<file path="src/rtl/modifying_adder_seq.sv">
// Triplet sequencer for the three-operand complex adder: o1 = i1 + i3, o2 = i1 + i2,
// emitted as a two-beat valid/ready stream with frame-last marking and sticky overflow.
module modifying_adder_seq #(
  parameter int bit_width = 16,
  parameter bit SAT       = 1'b0
) (
  input  logic                        clk,
  input  logic                        rst,
  input  logic                        in_valid,
  output logic                        in_ready,
  input  logic signed [bit_width-1:0] Re_in,
  input  logic signed [bit_width-1:0] Im_in,
  input  logic                        in_last,
  output logic                        out_valid,
  input  logic                        out_ready,
  output logic signed [bit_width-1:0] Re_out,
  output logic signed [bit_width-1:0] Im_out,
  output logic                        out_sel,
  output logic                        out_last,
  output logic                        ovf
);
  localparam int W = bit_width;

  typedef enum logic [2:0] {
    LD1  = 3'd0,
    LD2  = 3'd1,
    LD3  = 3'd2,
    FIRE = 3'd3,
    OUT1 = 3'd4,
    OUT2 = 3'd5
  } state_t;

  // Complex operand packed as {re, im}
  typedef logic [2*W-1:0] cplx_t;

  function automatic logic [W:0] ext_add(input logic [W-1:0] a, input logic [W-1:0] b);
    return {a[W-1], a} + {b[W-1], b};
  endfunction

  function automatic logic sum_ovf(input logic [W:0] s);
    return s[W] ^ s[W-1];
  endfunction

  function automatic logic [W-1:0] fit(input logic [W:0] s);
    logic [W-1:0] res;
    if (SAT && sum_ovf(s)) begin
      res = s[W] ? {1'b1, {(W-1){1'b0}}} : {1'b0, {(W-1){1'b1}}};
    end else begin
      res = s[W-1:0];
    end
    return res;
  endfunction

  state_t       state_q, state_d;
  cplx_t        op1_q, op1_d, op2_q, op2_d, op3_q, op3_d;
  cplx_t        r1_q, r1_d, r2_q, r2_d;
  logic         last_pend_q, last_pend_d;
  logic         ovf_arm_q, ovf_arm_d;
  logic         ovf_q, ovf_d;
  logic         out_valid_q, out_valid_d;
  logic         out_sel_q, out_sel_d;
  logic         out_last_q, out_last_d;
  logic [W-1:0] re_out_q, re_out_d, im_out_q, im_out_d;

  logic         accept_s;
  logic         fire_ovf_s;
  logic [W:0]   s1_re_s, s1_im_s, s2_re_s, s2_im_s;

  assign in_ready = ~rst & ((state_q == LD1) | (state_q == LD2) | (state_q == LD3));
  assign accept_s = in_valid & in_ready;

  assign s1_re_s = ext_add(op1_q[2*W-1:W], op3_q[2*W-1:W]);
  assign s1_im_s = ext_add(op1_q[W-1:0],   op3_q[W-1:0]);
  assign s2_re_s = ext_add(op1_q[2*W-1:W], op2_q[2*W-1:W]);
  assign s2_im_s = ext_add(op1_q[W-1:0],   op2_q[W-1:0]);
  assign fire_ovf_s = sum_ovf(s1_re_s) | sum_ovf(s1_im_s) | sum_ovf(s2_re_s) | sum_ovf(s2_im_s);

  assign out_valid = out_valid_q;
  assign Re_out    = re_out_q;
  assign Im_out    = im_out_q;
  assign out_sel   = out_sel_q;
  assign out_last  = out_last_q;
  assign ovf       = ovf_q;

  always_comb begin
    state_d     = state_q;
    op1_d       = op1_q;
    op2_d       = op2_q;
    op3_d       = op3_q;
    r1_d        = r1_q;
    r2_d        = r2_q;
    last_pend_d = last_pend_q;
    ovf_arm_d   = ovf_arm_q;
    ovf_d       = ovf_q;
    out_valid_d = out_valid_q;
    out_sel_d   = out_sel_q;
    out_last_d  = out_last_q;
    re_out_d    = re_out_q;
    im_out_d    = im_out_q;

    case (state_q)
      LD1: begin
        if (accept_s) begin
          op1_d = {Re_in, Im_in};
          // First accept after a frame-last handshake opens a new overflow window
          if (ovf_arm_q) begin
            ovf_d     = 1'b0;
            ovf_arm_d = 1'b0;
          end else begin
            ovf_d = ovf_q;
          end
          if (in_last) begin
            op2_d       = '0;
            op3_d       = '0;
            last_pend_d = 1'b1;
            state_d     = FIRE;
          end else begin
            state_d = LD2;
          end
        end else begin
          state_d = LD1;
        end
      end
      LD2: begin
        if (accept_s) begin
          op2_d = {Re_in, Im_in};
          if (in_last) begin
            op3_d       = '0;
            last_pend_d = 1'b1;
            state_d     = FIRE;
          end else begin
            state_d = LD3;
          end
        end else begin
          state_d = LD2;
        end
      end
      LD3: begin
        if (accept_s) begin
          op3_d       = {Re_in, Im_in};
          last_pend_d = in_last;
          state_d     = FIRE;
        end else begin
          state_d = LD3;
        end
      end
      FIRE: begin
        r1_d        = {fit(s1_re_s), fit(s1_im_s)};
        r2_d        = {fit(s2_re_s), fit(s2_im_s)};
        ovf_d       = ovf_q | fire_ovf_s;
        out_valid_d = 1'b1;
        re_out_d    = fit(s1_re_s);
        im_out_d    = fit(s1_im_s);
        out_sel_d   = 1'b0;
        out_last_d  = 1'b0;
        state_d     = OUT1;
      end
      OUT1: begin
        if (out_ready) begin
          re_out_d   = r2_q[2*W-1:W];
          im_out_d   = r2_q[W-1:0];
          out_sel_d  = 1'b1;
          out_last_d = last_pend_q;
          state_d    = OUT2;
        end else begin
          state_d = OUT1;
        end
      end
      OUT2: begin
        if (out_ready) begin
          out_valid_d = 1'b0;
          re_out_d    = '0;
          im_out_d    = '0;
          out_sel_d   = 1'b0;
          out_last_d  = 1'b0;
          state_d     = LD1;
          if (last_pend_q) begin
            last_pend_d = 1'b0;
            ovf_arm_d   = 1'b1;
          end else begin
            last_pend_d = last_pend_q;
          end
        end else begin
          state_d = OUT2;
        end
      end
      default: begin
        state_d = LD1;
      end
    endcase
  end

  // Single state/output register bank; reset discards any partial triplet or pending beat
  always_ff @(posedge clk) begin
    if (rst) begin
      state_q     <= LD1;
      op1_q       <= '0;
      op2_q       <= '0;
      op3_q       <= '0;
      r1_q        <= '0;
      r2_q        <= '0;
      last_pend_q <= 1'b0;
      ovf_arm_q   <= 1'b0;
      ovf_q       <= 1'b0;
      out_valid_q <= 1'b0;
      out_sel_q   <= 1'b0;
      out_last_q  <= 1'b0;
      re_out_q    <= '0;
      im_out_q    <= '0;
    end else begin
      state_q     <= state_d;
      op1_q       <= op1_d;
      op2_q       <= op2_d;
      op3_q       <= op3_d;
      r1_q        <= r1_d;
      r2_q        <= r2_d;
      last_pend_q <= last_pend_d;
      ovf_arm_q   <= ovf_arm_d;
      ovf_q       <= ovf_d;
      out_valid_q <= out_valid_d;
      out_sel_q   <= out_sel_d;
      out_last_q  <= out_last_d;
      re_out_q    <= re_out_d;
      im_out_q    <= im_out_d;
    end
  end

endmodule

</file>
<file path="config.mk">
export PLATFORM = ihp-sg13g2
export DESIGN_NAME = modifying_adder_seq
export DESIGN_NICKNAME = d
export VERILOG_FILES = /design/src/rtl/modifying_adder_seq.sv
export SDC_FILE = /design/constraint.sdc
export NUM_CORES = 1
export LEC_CHECK = 0
export ABC_AREA = 1
export BUFFER_PORTS_ARGS = -buffer_cell sg13g2_buf_2
export CAP_MARGIN = 5
export CORE_MARGIN = 17
export CORE_UTILIZATION = 45
export DETAILED_ROUTE_END_ITERATION = 8
export PLACE_DENSITY_LB_ADDON = 0.15
export SLEW_MARGIN = 10
export SYNTH_ARGS = -nofsm -noshare
export SYNTH_HDL_FRONTEND = slang
export SYNTH_SLANG_ARGS = --single-unit
</file>
<file path="constraint.sdc">
create_clock -name clk -period 3.7 [get_ports clk]
set_clock_uncertainty 0.1 [all_clocks]
set_input_delay 0.555 -clock clk [delete_from_list [all_inputs] [get_ports clk]]
set_output_delay 0.555 -clock clk [all_outputs]
set_load 0.02 [all_outputs]
</file>
Word-level counts from Yosys, hierarchy flattened
Index checks and enable logic that the tools add are counted.

operators by class
  eq/ne operators = 15
  reductions and logical operators = 17
  bitwise gates (word level) = 13
  mux-type cells = 35
  add/sub/neg operators = 4

operators with widths
  kind                                                              count
  32-bit one-hot mux with 2 select lines                            2
  32-bit 2-to-1 mux                                                 3
  16-bit one-hot mux with 3 select lines                            2
  16-bit by 16-bit adder with 17-bit output                         4
  16-bit 2-to-1 mux                                                 3
  3-bit one-hot mux with 6 select lines                             1
  2-bit != test (second input constant)                             8
  1-bit 2-to-1 mux                                                  14
  4-bit AND reduction                                               3
  2-bit nonzero test                                                5
  3-bit 2-to-1 mux                                                  3
  1-bit one-hot mux with 3 select lines                             3
  3-bit by 2-bit == test with 1-bit output (second input constant)  2
  3-bit == test (second input constant)                             2
  1-bit OR                                                          6
  1-bit one-hot mux with 2 select lines                             3
  3-bit AND reduction                                               2
  3-bit nonzero test                                                2
  5-bit AND reduction                                               1
  2-bit by 1-bit != test with 1-bit output (second input constant)  2
  2-bit AND reduction                                               2
  1-bit XOR                                                         4
  3-bit by 1-bit == test with 1-bit output (second input constant)  1
  3-bit logical NOT                                                 1
  4 further kinds                                                   5

word-level totals
  output and inout port bits = 37
  flip-flop bits (word level) = 169
  input bits = 37
  word-level logic and storage cells = 97

Longest topological paths before layout
Gate-level depths: netlist (run 1).

  word-level depth = 7
  gate-level depth with buffers = 22
  depth with buffers taken out = 21

Worst setup path after synthesis (run 1)
OpenSTA, ideal clock, no wires.

  path kind = input to register
  from = input port rst
  to = register op1_q[26]
  library setup time = 0.126 ns
  stages = 13
  buffers on the path = 3
  slack = 1.779 ns
  arrival = 1.695 ns
  data required time = 3.474 ns
  cell sequence = buf_1 > inv_1 > o21ai_1 > inv_1 > nand2_1 > inv_1 > nand2_1 > nor2_1 > buf_1 > inv_1 > buf_1 > o21ai_1 > a21oi_1

between the ends
  cells in the longest elaborated chain, start to end = 4

ends and longest elaborated chain
  what                                  RTL line  source
  from (decl)                           8         input logic rst,
  1-bit inverter                        69        assign in_ready = ~rst & ((state_q == LD1) | (state_q == LD2) | (state_q == LD3));
  1-bit AND                             69
  via in_ready                          10        output logic in_ready,
  1-bit AND                             70        assign accept_s = in_valid & in_ready;
  2-bit AND reduction (no source line)  --
  to (signal assigned)                  212       op1_q <= op1_d;
  to (decl)                             55        cplx_t op1_q, op1_d, op2_q, op2_d, op3_q, op3_d;

The timed path passes the listed nets, and every way through them passes these cells.
A chain may end at the register's enable or synchronous reset.

Worst setup path after layout (run 1)
  from = register state_q[0]
  to = register im_out_q[14] (netlist: Im_out[14])

between the ends
  cells in the longest elaborated chain, start to end = 3
  elaborated cells between the ends (all ways) = 8
  those cells by class = 5 x eq/ne; 1 x mux; 2 x reduce/logical

ends and longest elaborated chain
  what                                                                              RTL line  source
  from (decl)                                                                       54        state_t state_q, state_d;
  from (signal assigned)                                                            211       state_q <= state_d;
  3-bit == test / 3-bit by 2-bit == test with 1-bit output (equally long branches)  --
  2-bit != test (no source line) / 3-bit nonzero test (equally long branches)       --
  3-bit AND reduction (no source line)                                              --
  to (signal assigned)                                                              224       im_out_q <= im_out_d;
  to (decl)                                                                         63        logic [W-1:0] re_out_q, re_out_d, im_out_q, im_out_d;

Parallel ways exist; a longest one is shown, timed or not.

==> flow_metrics.py, run 1 <==
metrics = {
    "global_routing": {
        "use_metal4": 0,
        "grt_max_degree": 17,
        "metal3_usage": 0.148,
        "grt_pass1_vias": 8740,
        "busiest_layer": "Metal2",
        "antenna_found_initial": 0,
        "metal2_usage": 0.217,
        "grtUsageTotal": 0.0897,
        "grt_pass1_wl_mm": 55.2,
        "gr-total-overflow": 0,
    },
    "worst_hold_path": {
        "min_path_cells": 2,
        "hp-class": "flop to flop",
    },
    "clock_network": {
        "cts_resized": 0,
        "clk_pin_slew_ns": 0.03,
        "clockRootBuffer": "buf_8",
        "clock_path_buffers": 3,
        "insertion_delay_ns": 0.38,
        "postCtsSetupBuffers": 0,
        "tritoncts": "done",
        "cts_buffers": 49,
        "holdBufCountCts": 0,
        "clock-sinks": 169,
        "htreeDepth": 5,
    },
    "worst_setup_path": {
        "endpoint_kind": "flop",
        "r2r_cells": 9,
        "crit_fanout": 8,
        "worstPathRequired_ns": 3.84,
        "worstSetupPathType": "flop to flop",
        "rrSetupSlack_ns": 1.15,
        "worstPathArrival_ns": 2.69,
        "start_kind": "flop",
    },
    "placement": {
        "pre_cts_slack_ns": 1.21,
        "dpl.hpwl_mm": 27.4,
        "routabilityCongestion": 0.473,
        "dpl_cell_area_um2": 19100,
        "io_buffers": 73,
    },
    "yosys": {
        "synth_area_leaders": "dfrbpq_1, a21oi_1, nand2_1",
        "synth_top_flop_cell": "dfrbpq_1",
        "ys_ff_latch": 169,
        "avgSynthCellArea_um2": 14.2,
        "synth_cells": 1215,
        "yosys.area.top_type": "dfrbpq_1",
        "ys_types": 28,
        "synth_common_cells": "a21oi_1, dfrbpq_1, nand2_1",
        "yosysTopAreaCellShare": 0.481,
        "yosysWarnings": 1,
        "ys_seq_area_frac": 0.481,
        "netlist_area_um2": 17200,
        "synth.most_common_cell": "a21oi_1",
    },
    "detailed_routing": {
        "detail_route.wl_per_cell_um": 23.0,
        "via_count": 8529,
        "wirelength_mm": 35.1,
        "viasPerCell": 5.59,
        "drtPass1Iterations": 4,
        "drc": 0,
        "drt_iter0_markers": 392,
        "ant_nets": 0,
    },
    "pwr": {
        "p_per_area_nw_per_um2": 235,
        "swShare": 0.181,
        "p_sw_mw": 0.876,
        "power.static_leakage_nw": 1150,
        "power_frac_comb": 0.070,
        "seqPwrFrac": 0.538,
        "clockPowerShare": 0.392,
        "max-vdd-ir-drop_v": 0.00751,
        "p_int_mw": 3.97,
    },
    "timing": {
        "slew_violations": 0,
        "rsz0062_at_grt": "false",
        "finalSetupTns_ns": 0,
        "max-slew-margin-rel": 0.732,
        "drv_fanout": 1,
        "hold_viol_final": 0,
        "post-route-min-period_ns": 2.55,
        "worst_pin_slew_ns": 0.673,
        "setup_violations": 0,
        "fmax_ghz": 0.393,
        "setup_ws_ns": 1.15,
        "period_share": 0.688,
    },
    "layout": {
        "drive_gt1_frac": 0.104,
        "fin_area_um2": 20700,
        "diodes": 0,
        "nets": 1556,
        "fill_cells": 2174,
        "syn_to_final_growth_pct": 20.1,
    },
    "die": {
        "num_tap_cells": 0,
        "rows": 51,
        "io_pins": 74,
        "coreArea_um2": 37600,
        "die_area_um2": 52700,
        "chipHeight_um": 230,
        "fp.dieW_um": 230,
        "start_util": 0.458,
    },
    "run_status": {
        "status": "finished, violations left",
        "violations": "fanout limit",
    },
    "flow_run": {
        "maxCapViolations": 0,
    },
}
-- kinds of logic (layout without fill, tap and decap cells) --
group,after synthesis,count (layout),synth area share
flip-flops,169,169,0.481
AND/OR/NAND/NOR,471,471,0.225
AO/OA/AOI/OAI,359,359,0.195
other,1,169,0.000422
XOR/XNOR,39,39,0.0329
buffers and inverters,176,319,0.0663
-- flip-flops by register name (all words and copies together) (netlist names), 3 cells and up --
| register | cells |
|---|---|
| op1_q | 32 |
| state_q | 3 |
| r2_q | 32 |
| op3_q | 32 |
| Im_out | 16 |
| Re_out | 16 |
| op2_q | 32 |
-- cell usage in the layout, fill, tap and decap left out, types with 5 or more instances in the layout --
cell type	synthesis	final
a21oi_1	194	194
nand3b_1	10	10
inv_1	108	117
nand3_1	53	53
nand2_1	165	165
nand2_2	29	29
buf_1	60	80
nor2_1	114	114
nor3_1	33	33
xor2_1	25	25
a22oi_1	35	35
buf_16	0	16
tiehi	1	169
and2_1	5	5
buf_8	2	33
buf_2	3	73
dfrbpq_1	169	169
nand2b_1	40	40
xnor2_1	14	14
o21ai_1	123	123
nor2b_1	15	15
-- metal layers --
| metal | up-vias | wire, um |
|---|---|---|
| Metal5 | - | 0 |
| Metal4 | 0 | 858 |
| Metal3 | 131 | 15700 |
| Metal2 | 3792 | 18500 |
| Metal1 | 4606 | - |
-- power groups by stage --
stage,sequential (mW),combinational (mW),clock (mW)
after floorplan,2.62,0.239,0
after global placement,2.63,0.333,0
after detailed placement,2.63,0.336,0
after CTS,2.61,0.337,1.92
after global routing,2.61,0.385,2.01
final,2.61,0.340,1.90
-- layout make-up --
cell class                 count  area (um^2)  share of cell area
clock inverter                 9         49.0             0.00237
multi-input combinational    869         7790               0.377
timing repair buffer         153         1240              0.0601
sequential                   169         8280               0.400
inverter                     108          588              0.0284
clock buffer                  49         1500              0.0727
tie                          169         1230              0.0593
-- worst max-delay path, cell delays in order, from the launching register on --
cell	delay [ns]
dfrbpq_1	0.24
inv_1	0.09
nor3_1	0.53
inv_1	0.32
nand2_1	0.30
inv_1	0.24
buf_1	0.20
buf_1	0.20
a21oi_1	0.11
a21oi_1	0.09
-- path summary, 6_finish.rpt --
kind | start | to
setup / recovery | state_q[0] | Im_out[14]
hold / removal | ovf_arm_q | ovf_arm_q
setup reg to reg | state_q[0] | Im_out[14]
hold reg to reg | ovf_arm_q | ovf_arm_q
-- through the flow --
stage	std cells	hold WS, ns	power [mW]	utilization
detailed placement	1468	0.202	2.97	0.509
CTS	1526	0.210	4.87	0.550
global placement	1468	0.202	2.96	0.509
floorplan	1383	0.183	2.86	-
finish	1526	0.203	4.85	0.550
global route	1526	0.230	5.01	0.550
Note: power is estimated with default switching activity, not from simulation.
==> inputs of run 2 (changes only) <==
--- a/config.mk
+++ b/config.mk
@@ -5,7 +5,7 @@
 export SDC_FILE = /design/constraint.sdc
 export NUM_CORES = 1
 export LEC_CHECK = 0
-export ABC_AREA = 1
+export ABC_AREA = 0
 export BUFFER_PORTS_ARGS = -buffer_cell sg13g2_buf_2
 export CAP_MARGIN = 5
 export CORE_MARGIN = 17
==> constraint.sdc (replaced) <==
create_clock -name clk -period 2.12 [get_ports clk]
set_clock_uncertainty 0.1 [all_clocks]
set_input_delay 0.318 -clock clk [delete_from_list [all_inputs] [get_ports clk]]
set_output_delay 0.318 -clock clk [all_outputs]
set_load 0.02 [all_outputs]
==> run 2 against run 1 <==
  * The flow finishes with violations (fanout limit, setup timing)
  * First-iteration DRC count rose by 17%
  * Global-route usage rose by 0.48 points
  * Non-clock buffer count rose by 114
  * Die area rose by 9.3%
  * Cell count rose by 11%
  * Clock power rose by 77%
  * Total power rose by 72%
  * Sequential cell count did not move
  * Critical path depth rose by 6
==> flow_metrics.py, run 2 <==
metrics = {
    "detailed_routing": {
        "drt_iter0_markers": 458,
        "wirelength_mm": 41.6,
        "drtPass1Iterations": 4,
        "via_count": 9754,
        "detail_route.wl_per_cell_um": 24.6,
        "drc": 0,
        "ant_nets": 0,
        "viasPerCell": 5.78,
    },
    "layout": {
        "nets": 1719,
        "fill_cells": 2415,
        "drive_gt1_frac": 0.114,
        "final_cell_mix": "nand2_1, tiehi, dfrbpq_1, buf_1, nor2_1",
        "final_common_cell": "nand2_1",
        "diodes": 0,
        "syn_to_final_growth_pct": 21.5,
        "fin_util": 0.554,
    },
    "die": {
        "coreArea_um2": 41900,
        "start_util": 0.456,
        "io_pins": 74,
        "chipHeight_um": 240,
        "rows": 54,
        "die_area_um2": 57600,
        "fp.dieW_um": 240,
        "num_tap_cells": 0,
    },
    "clock_network": {
        "cts_buffers": 49,
        "tritoncts": "done",
        "clock-sinks": 169,
        "htreeDepth": 5,
        "clockRootBuffer": "buf_8",
        "clk_pin_slew_ns": 0.03,
        "clock_path_buffers": 3,
        "insertion_delay_ns": 0.38,
    },
    "yosys": {
        "synth_cells": 1329,
        "ys_ff_latch": 169,
        "ys_types": 30,
        "synth_common_cells": "nand2_1, dfrbpq_1, nor2_1",
        "synth_area_leaders": "dfrbpq_1, nand2_1, xnor2_1",
        "synth.most_common_cell": "nand2_1",
        "synth_top_flop_cell": "dfrbpq_1",
        "yosys.area.top_type": "dfrbpq_1",
        "ys_seq_area_frac": 0.433,
        "avgSynthCellArea_um2": 14.4,
        "yosysWarnings": 1,
        "yosysTopAreaCellShare": 0.433,
        "netlist_area_um2": 19100,
    },
    "pwr": {
        "swShare": 0.179,
        "p_int_mw": 6.85,
        "power.static_leakage_nw": 1270,
        "p_total_mw": 8.35,
        "p_sw_mw": 1.50,
        "power_frac_comb": 0.063,
        "seqPwrFrac": 0.535,
        "p_per_area_nw_per_um2": 360,
        "clockPowerShare": 0.402,
        "max-vdd-ir-drop_v": 0.0349,
    },
    "timing": {
        "drv_fanout": 1,
        "rsz0062_at_grt": "true",
        "slew_violations": 0,
        "max-slew-margin-rel": 0.866,
        "setup_ws_ns": -0.0309,
        "fmax_ghz": 0.465,
        "period_share": 1.01,
        "post-route-min-period_ns": 2.15,
        "hold_viol_final": 0,
        "setup_violations": 1,
        "worst_pin_slew_ns": 0.335,
        "whs_ns": 0.0269,
    },
    "worst_hold_path": {
        "hp-class": "input pin to flop",
        "holdPathEnd": "op1_q[5]",
        "min_path_cells": 3,
        "min_from": "Im_in[5]",
    },
    "worst_setup_path": {
        "crit_path_frequent_cell": "nor4_2",
        "worstPathRequired_ns": 2.26,
        "start_kind": "flop",
        "endpoint_kind": "flop",
        "r2r-start": "op1_q[4]",
        "crit_buf_inv": 4,
        "slowest_stage": "nor4_2",
        "worstPathArrival_ns": 2.29,
        "r2r_cells": 15,
        "rrSetupSlack_ns": -0.03,
        "crit_fanout": 5,
        "cpLargestDelayFamily": "simple AND/OR/NAND/NOR gates",
        "critPathMaxStageDelay_ns": 0.23,
        "worstReg2RegEnd": "ovf",
        "crit_chain": "a22oi_1, buf_2, nand3b_1, o21ai_1, buf_2, nor4_2, buf_2, nor4_2, nor4_2, nand4_1, nand4_1, buf_1, mux2_1, nor4_2, a221oi_1",
        "worstSetupPathType": "flop to flop",
    },
    "run_status": {
        "status": "finished, violations left",
        "violations": "fanout limit, setup timing",
    },
    "global_routing": {
        "gr-total-overflow": 0,
        "antenna_found_initial": 0,
        "grt_pass1_wl_mm": 64.0,
        "grt_max_degree": 17,
        "grt_pass1_vias": 9855,
        "grtUsageTotal": 0.0945,
    },
    "flow_run": {
        "maxCapViolations": 0,
    },
    "placement": {
        "pre_cts_slack_ns": -0.0718,
        "routabilityCongestion": 0.455,
        "dpl.hpwl_mm": 32.1,
        "io_buffers": 73,
    },
}
## run 2: timing repair
action | CTS | global route
hold buffers | 1 | 0
setup buffers | 7 | 38
resized for setup | 1 | 46
setup endpoints to repair | 4 | 21
pin swaps | 10 | 76
endpoints found under the hold margin | 1 | 0
## run 2: power groups by stage
stage               sequential (mW)  clock (mW)  combinational (mW)
CTS                            4.46        3.40               0.508
finish                         4.46        3.36               0.527
global route                   4.47        3.56               0.589
global placement               4.50           0               0.501
detailed placement             4.50           0               0.506
floorplan                      4.47           0               0.351
## run 2: worst max-delay path by stage
stage,from,cells after the start,end
after global routing,op1_q[4],15,ovf
after floorplan,op1_q[16],13,Re_out[15]
after global placement,op2_q[1],11,ovf
final,op1_q[4],15,ovf
after CTS,op1_q[2],12,ovf
after detailed placement,op2_q[1],11,ovf
## run 2: area by class of cell
type | instances | area (um^2) | share of cell area
multi-input combinational | 984 | 9680 | 0.417
sequential | 169 | 8300 | 0.357
timing repair buffer | 267 | 2220 | 0.0958
clock buffer | 49 | 1500 | 0.0648
tie | 169 | 1230 | 0.0528
inverter | 42 | 229 | 0.00985
clock inverter | 9 | 49.0 | 0.00211
## run 2: routing by layer
| metal | vias up | wire length [um] | track usage |
|---|---|---|---|
| Metal5 | - | 0 | 0 |
| Metal3 | 158 | 21300 | 0.178 |
| Metal2 | 4398 | 19500 | 0.202 |
| Metal4 | 0 | 746 | 0 |
| Metal1 | 5198 | - | - |
## run 2: through the flow
step	setup TNS [ns]	cell area, um^2	cells
3_3_place_gp	0	21100	1585
2_1_floorplan	0	20300	1497
4_1_cts	-0.00585	22700	1651
6_report	-0.0309	23200	1689
3_5_place_dp	-0.231	21100	1585
5_1_grt	-1.03	23200	1689
## run 2: worst min-delay path, delay by kind of cell
family	cells	cell delay, ns
AOI/OAI and AO/OA	1	0.05
buffers and inverters	1	0.07
and+or+nand+nor	1	0.03
## run 2: cell families (layout without fill, tap and decap cells)
kind of cell | Yosys count | after routing | share of synthesized area
mux | 1 | 1 | 0.000950
simple gates | 560 | 560 | 0.244
compound gates | 301 | 301 | 0.161
xor+xnor | 122 | 122 | 0.0927
flops | 169 | 169 | 0.433
other cells | 1 | 169 | 0.000380
buf+inv | 175 | 367 | 0.0677
==> inputs of run 3 (changes only) <==
--- a/config.mk
+++ b/config.mk
@@ -8,8 +8,10 @@
 export ABC_AREA = 0
 export BUFFER_PORTS_ARGS = -buffer_cell sg13g2_buf_2
 export CAP_MARGIN = 5
+export CELL_PAD_IN_SITES_DETAIL_PLACEMENT = 0
+export CELL_PAD_IN_SITES_GLOBAL_PLACEMENT = 1
 export CORE_MARGIN = 17
-export CORE_UTILIZATION = 45
+export CORE_UTILIZATION = 44
 export DETAILED_ROUTE_END_ITERATION = 8
 export PLACE_DENSITY_LB_ADDON = 0.15
 export SLEW_MARGIN = 10
==> run 3 against run 2 <==
  * The flow finishes with violations (fanout limit)
  * Combinational power grew 0.8%
  * Critical path depth decreased by 2
  * Sequential cell count is the same
  * Sequential share of layout area increased by 0.12 points
  * Via count is 1.8% lower
  * Core utilization decreased by 0.87 points
  * Wire length grew 1.7%
  * Clock power about the same
  * Critical endpoint is now Re_out[14]
==> flow_metrics.py, run 3 (synthesized netlist as in run 2, its figures left out) <==
metrics = {
    "run_status": {
        "status": "finished, violations left",
        "violations": "fanout limit",
    },
    "flow_run": {
        "maxCapViolations": 0,
    },
    "worst_setup_path": {
        "crit_fanout": 4,
        "worstPathRequired_ns": 2.27,
        "cp.depth": 13,
        "worstPathArrival_ns": 2.24,
        "crit_chain": "a22oi_1, or4_1, a221oi_1, buf_2, nor4_1, or4_1, nand4_1, nand4_1, a22oi_1, buf_2, xnor2_1, a22oi_1, a21oi_1",
        "crit_path_frequent_cell": "a22oi_1",
        "cpLargestDelayFamily": "simple AND/OR/NAND/NOR gates",
        "worstSetupPathType": "flop to flop",
        "crit_buf_inv": 2,
        "endpoint_kind": "flop",
        "r2r_cells": 13,
        "start_kind": "flop",
        "slowest_stage": "or4_1",
        "critPathMaxStageDelay_ns": 0.25,
    },
    "layout": {
        "fin_area_um2": 23100,
        "diodes": 0,
        "drive_gt1_frac": 0.104,
        "nets": 1710,
        "fill_cells": 2490,
        "seq_area_um2": 8290,
        "final_cell_mix": "nand2_1, tiehi, dfrbpq_1",
        "multi_input_area_um2": 9620,
        "final_common_cell": "nand2_1",
        "syn_to_final_growth_pct": 21.0,
    },
    "timing": {
        "setup_violations": 0,
        "worst_pin_slew_ns": 0.321,
        "max-slew-margin-rel": 0.872,
        "hold_viol_final": 0,
        "rsz0062_at_grt": "true",
        "setup_ws_ns": 0.0316,
        "post-route-min-period_ns": 2.09,
        "drv_fanout": 1,
        "slew_violations": 0,
        "period_share": 0.985,
        "finalSetupTns_ns": 0,
        "fmax_ghz": 0.479,
    },
    "worst_hold_path": {
        "hp-class": "input pin to flop",
        "min_path_cells": 3,
    },
    "pwr": {
        "p_int_mw": 6.86,
        "power_frac_comb": 0.064,
        "seqPwrFrac": 0.534,
        "p_per_area_nw_per_um2": 361,
        "p_total_mw": 8.35,
        "clockPowerShare": 0.402,
        "max-vdd-ir-drop_v": 0.0113,
        "power.static_leakage_nw": 1300,
        "swShare": 0.179,
        "p_sw_mw": 1.50,
    },
    "clock_network": {
        "clockRootBuffer": "buf_8",
        "clock-sinks": 169,
        "clock_path_buffers": 3,
        "insertion_delay_ns": 0.38,
        "tritoncts": "done",
        "cts_buffers": 49,
        "clk_pin_slew_ns": 0.03,
        "htreeDepth": 5,
    },
    "detailed_routing": {
        "drtPass1Iterations": 4,
        "drc": 0,
        "wirelength_mm": 42.3,
        "ant_nets": 0,
        "via_count": 9579,
        "detail_route.wl_per_cell_um": 25.2,
        "drt_iter0_markers": 479,
        "viasPerCell": 5.70,
    },
    "placement": {
        "routabilityCongestion": 0.461,
        "pre_cts_slack_ns": -0.0383,
        "dpl_cell_area_um2": 21100,
        "dpl.hpwl_mm": 32.9,
        "io_buffers": 73,
    },
    "global_routing": {
        "grtUsageTotal": 0.0958,
        "antenna_found_initial": 0,
        "grt_max_degree": 17,
        "metal2_usage": 0.204,
        "grt_pass1_vias": 10100,
        "use_metal4": 0,
        "busiest_layer": "Metal2",
        "metal3_usage": 0.181,
        "grt_pass1_wl_mm": 65.4,
        "gr-total-overflow": 0,
    },
    "die": {
        "coreArea_um2": 42400,
        "fp.dieW_um": 242,
        "die_area_um2": 58800,
        "chipHeight_um": 242,
        "num_tap_cells": 0,
        "start_util": 0.450,
        "rows": 54,
        "io_pins": 74,
    },
}
==> run 3: final timing paths <==
path / start / endpoint / slack [ns]
min reg2reg: Re_out[13] / Re_out[13] / 0.19
min: Im_in[5] / op1_q[5] / 0.03
max reg2reg: op1_q[16] / Re_out[14] / 0.03
max: op1_q[16] / Re_out[14] / 0.03
==> run 3: through the flow <==
stage                     hold slack [ns]  utilization  cells
after floorplan                     0.164            -   1497
after global placement              0.181        0.497   1589
after detailed placement            0.185        0.497   1589
after CTS                         0.00124        0.535   1652
after global routing              0.00252        0.545   1680
final                              0.0333        0.545   1680
==> run 3: worst register-to-register path, delay by kind of cell (launching register included) <==
| kind | cells | stage delay, ns |
|---|---|---|
| flops | 1 | 0.18 |
| compound gates | 5 | 0.61 |
| xor+xnor | 1 | 0.09 |
| simple gates | 5 | 0.76 |
| buf+inv | 2 | 0.25 |
==> run 3: power groups by stage <==
stage / Clock [mW] / Sequential (mW) / Combinational, mW
2_1_floorplan: 0 / 4.47 / 0.351
3_3_place_gp: 0 / 4.50 / 0.508
3_5_place_dp: 0 / 4.50 / 0.512
4_1_cts: 3.39 / 4.46 / 0.514
5_1_grt: 3.57 / 4.47 / 0.597
6_report: 3.36 / 4.46 / 0.531
==> run 3: final cells by class <==
cell class	count	area share
tie cells	169	0.0531
multi-input cells	984	0.416
clock buffers	49	0.0651
inverters	42	0.00989
repair buffers	258	0.0948
clock inverters	9	0.00212
flip-flops and latches	169	0.359
==> run 3: per-layer routing <==
layer	part of all wire	wire [um]	vias to the layer above
Metal1	-	-	5182
Metal2	0.47	19800	4291
Metal3	0.52	22000	99
Metal4	0.011	468	7
Metal5	0.00033	14	-
==> run 3: timing repair <==
action,in CTS,in global routing
gates resized for setup,1,22
endpoints found under the setup margin,5,16
hold endpoints to repair,0,19
pin swaps,6,33
setup buffers,5,18
hold buffers,0,10
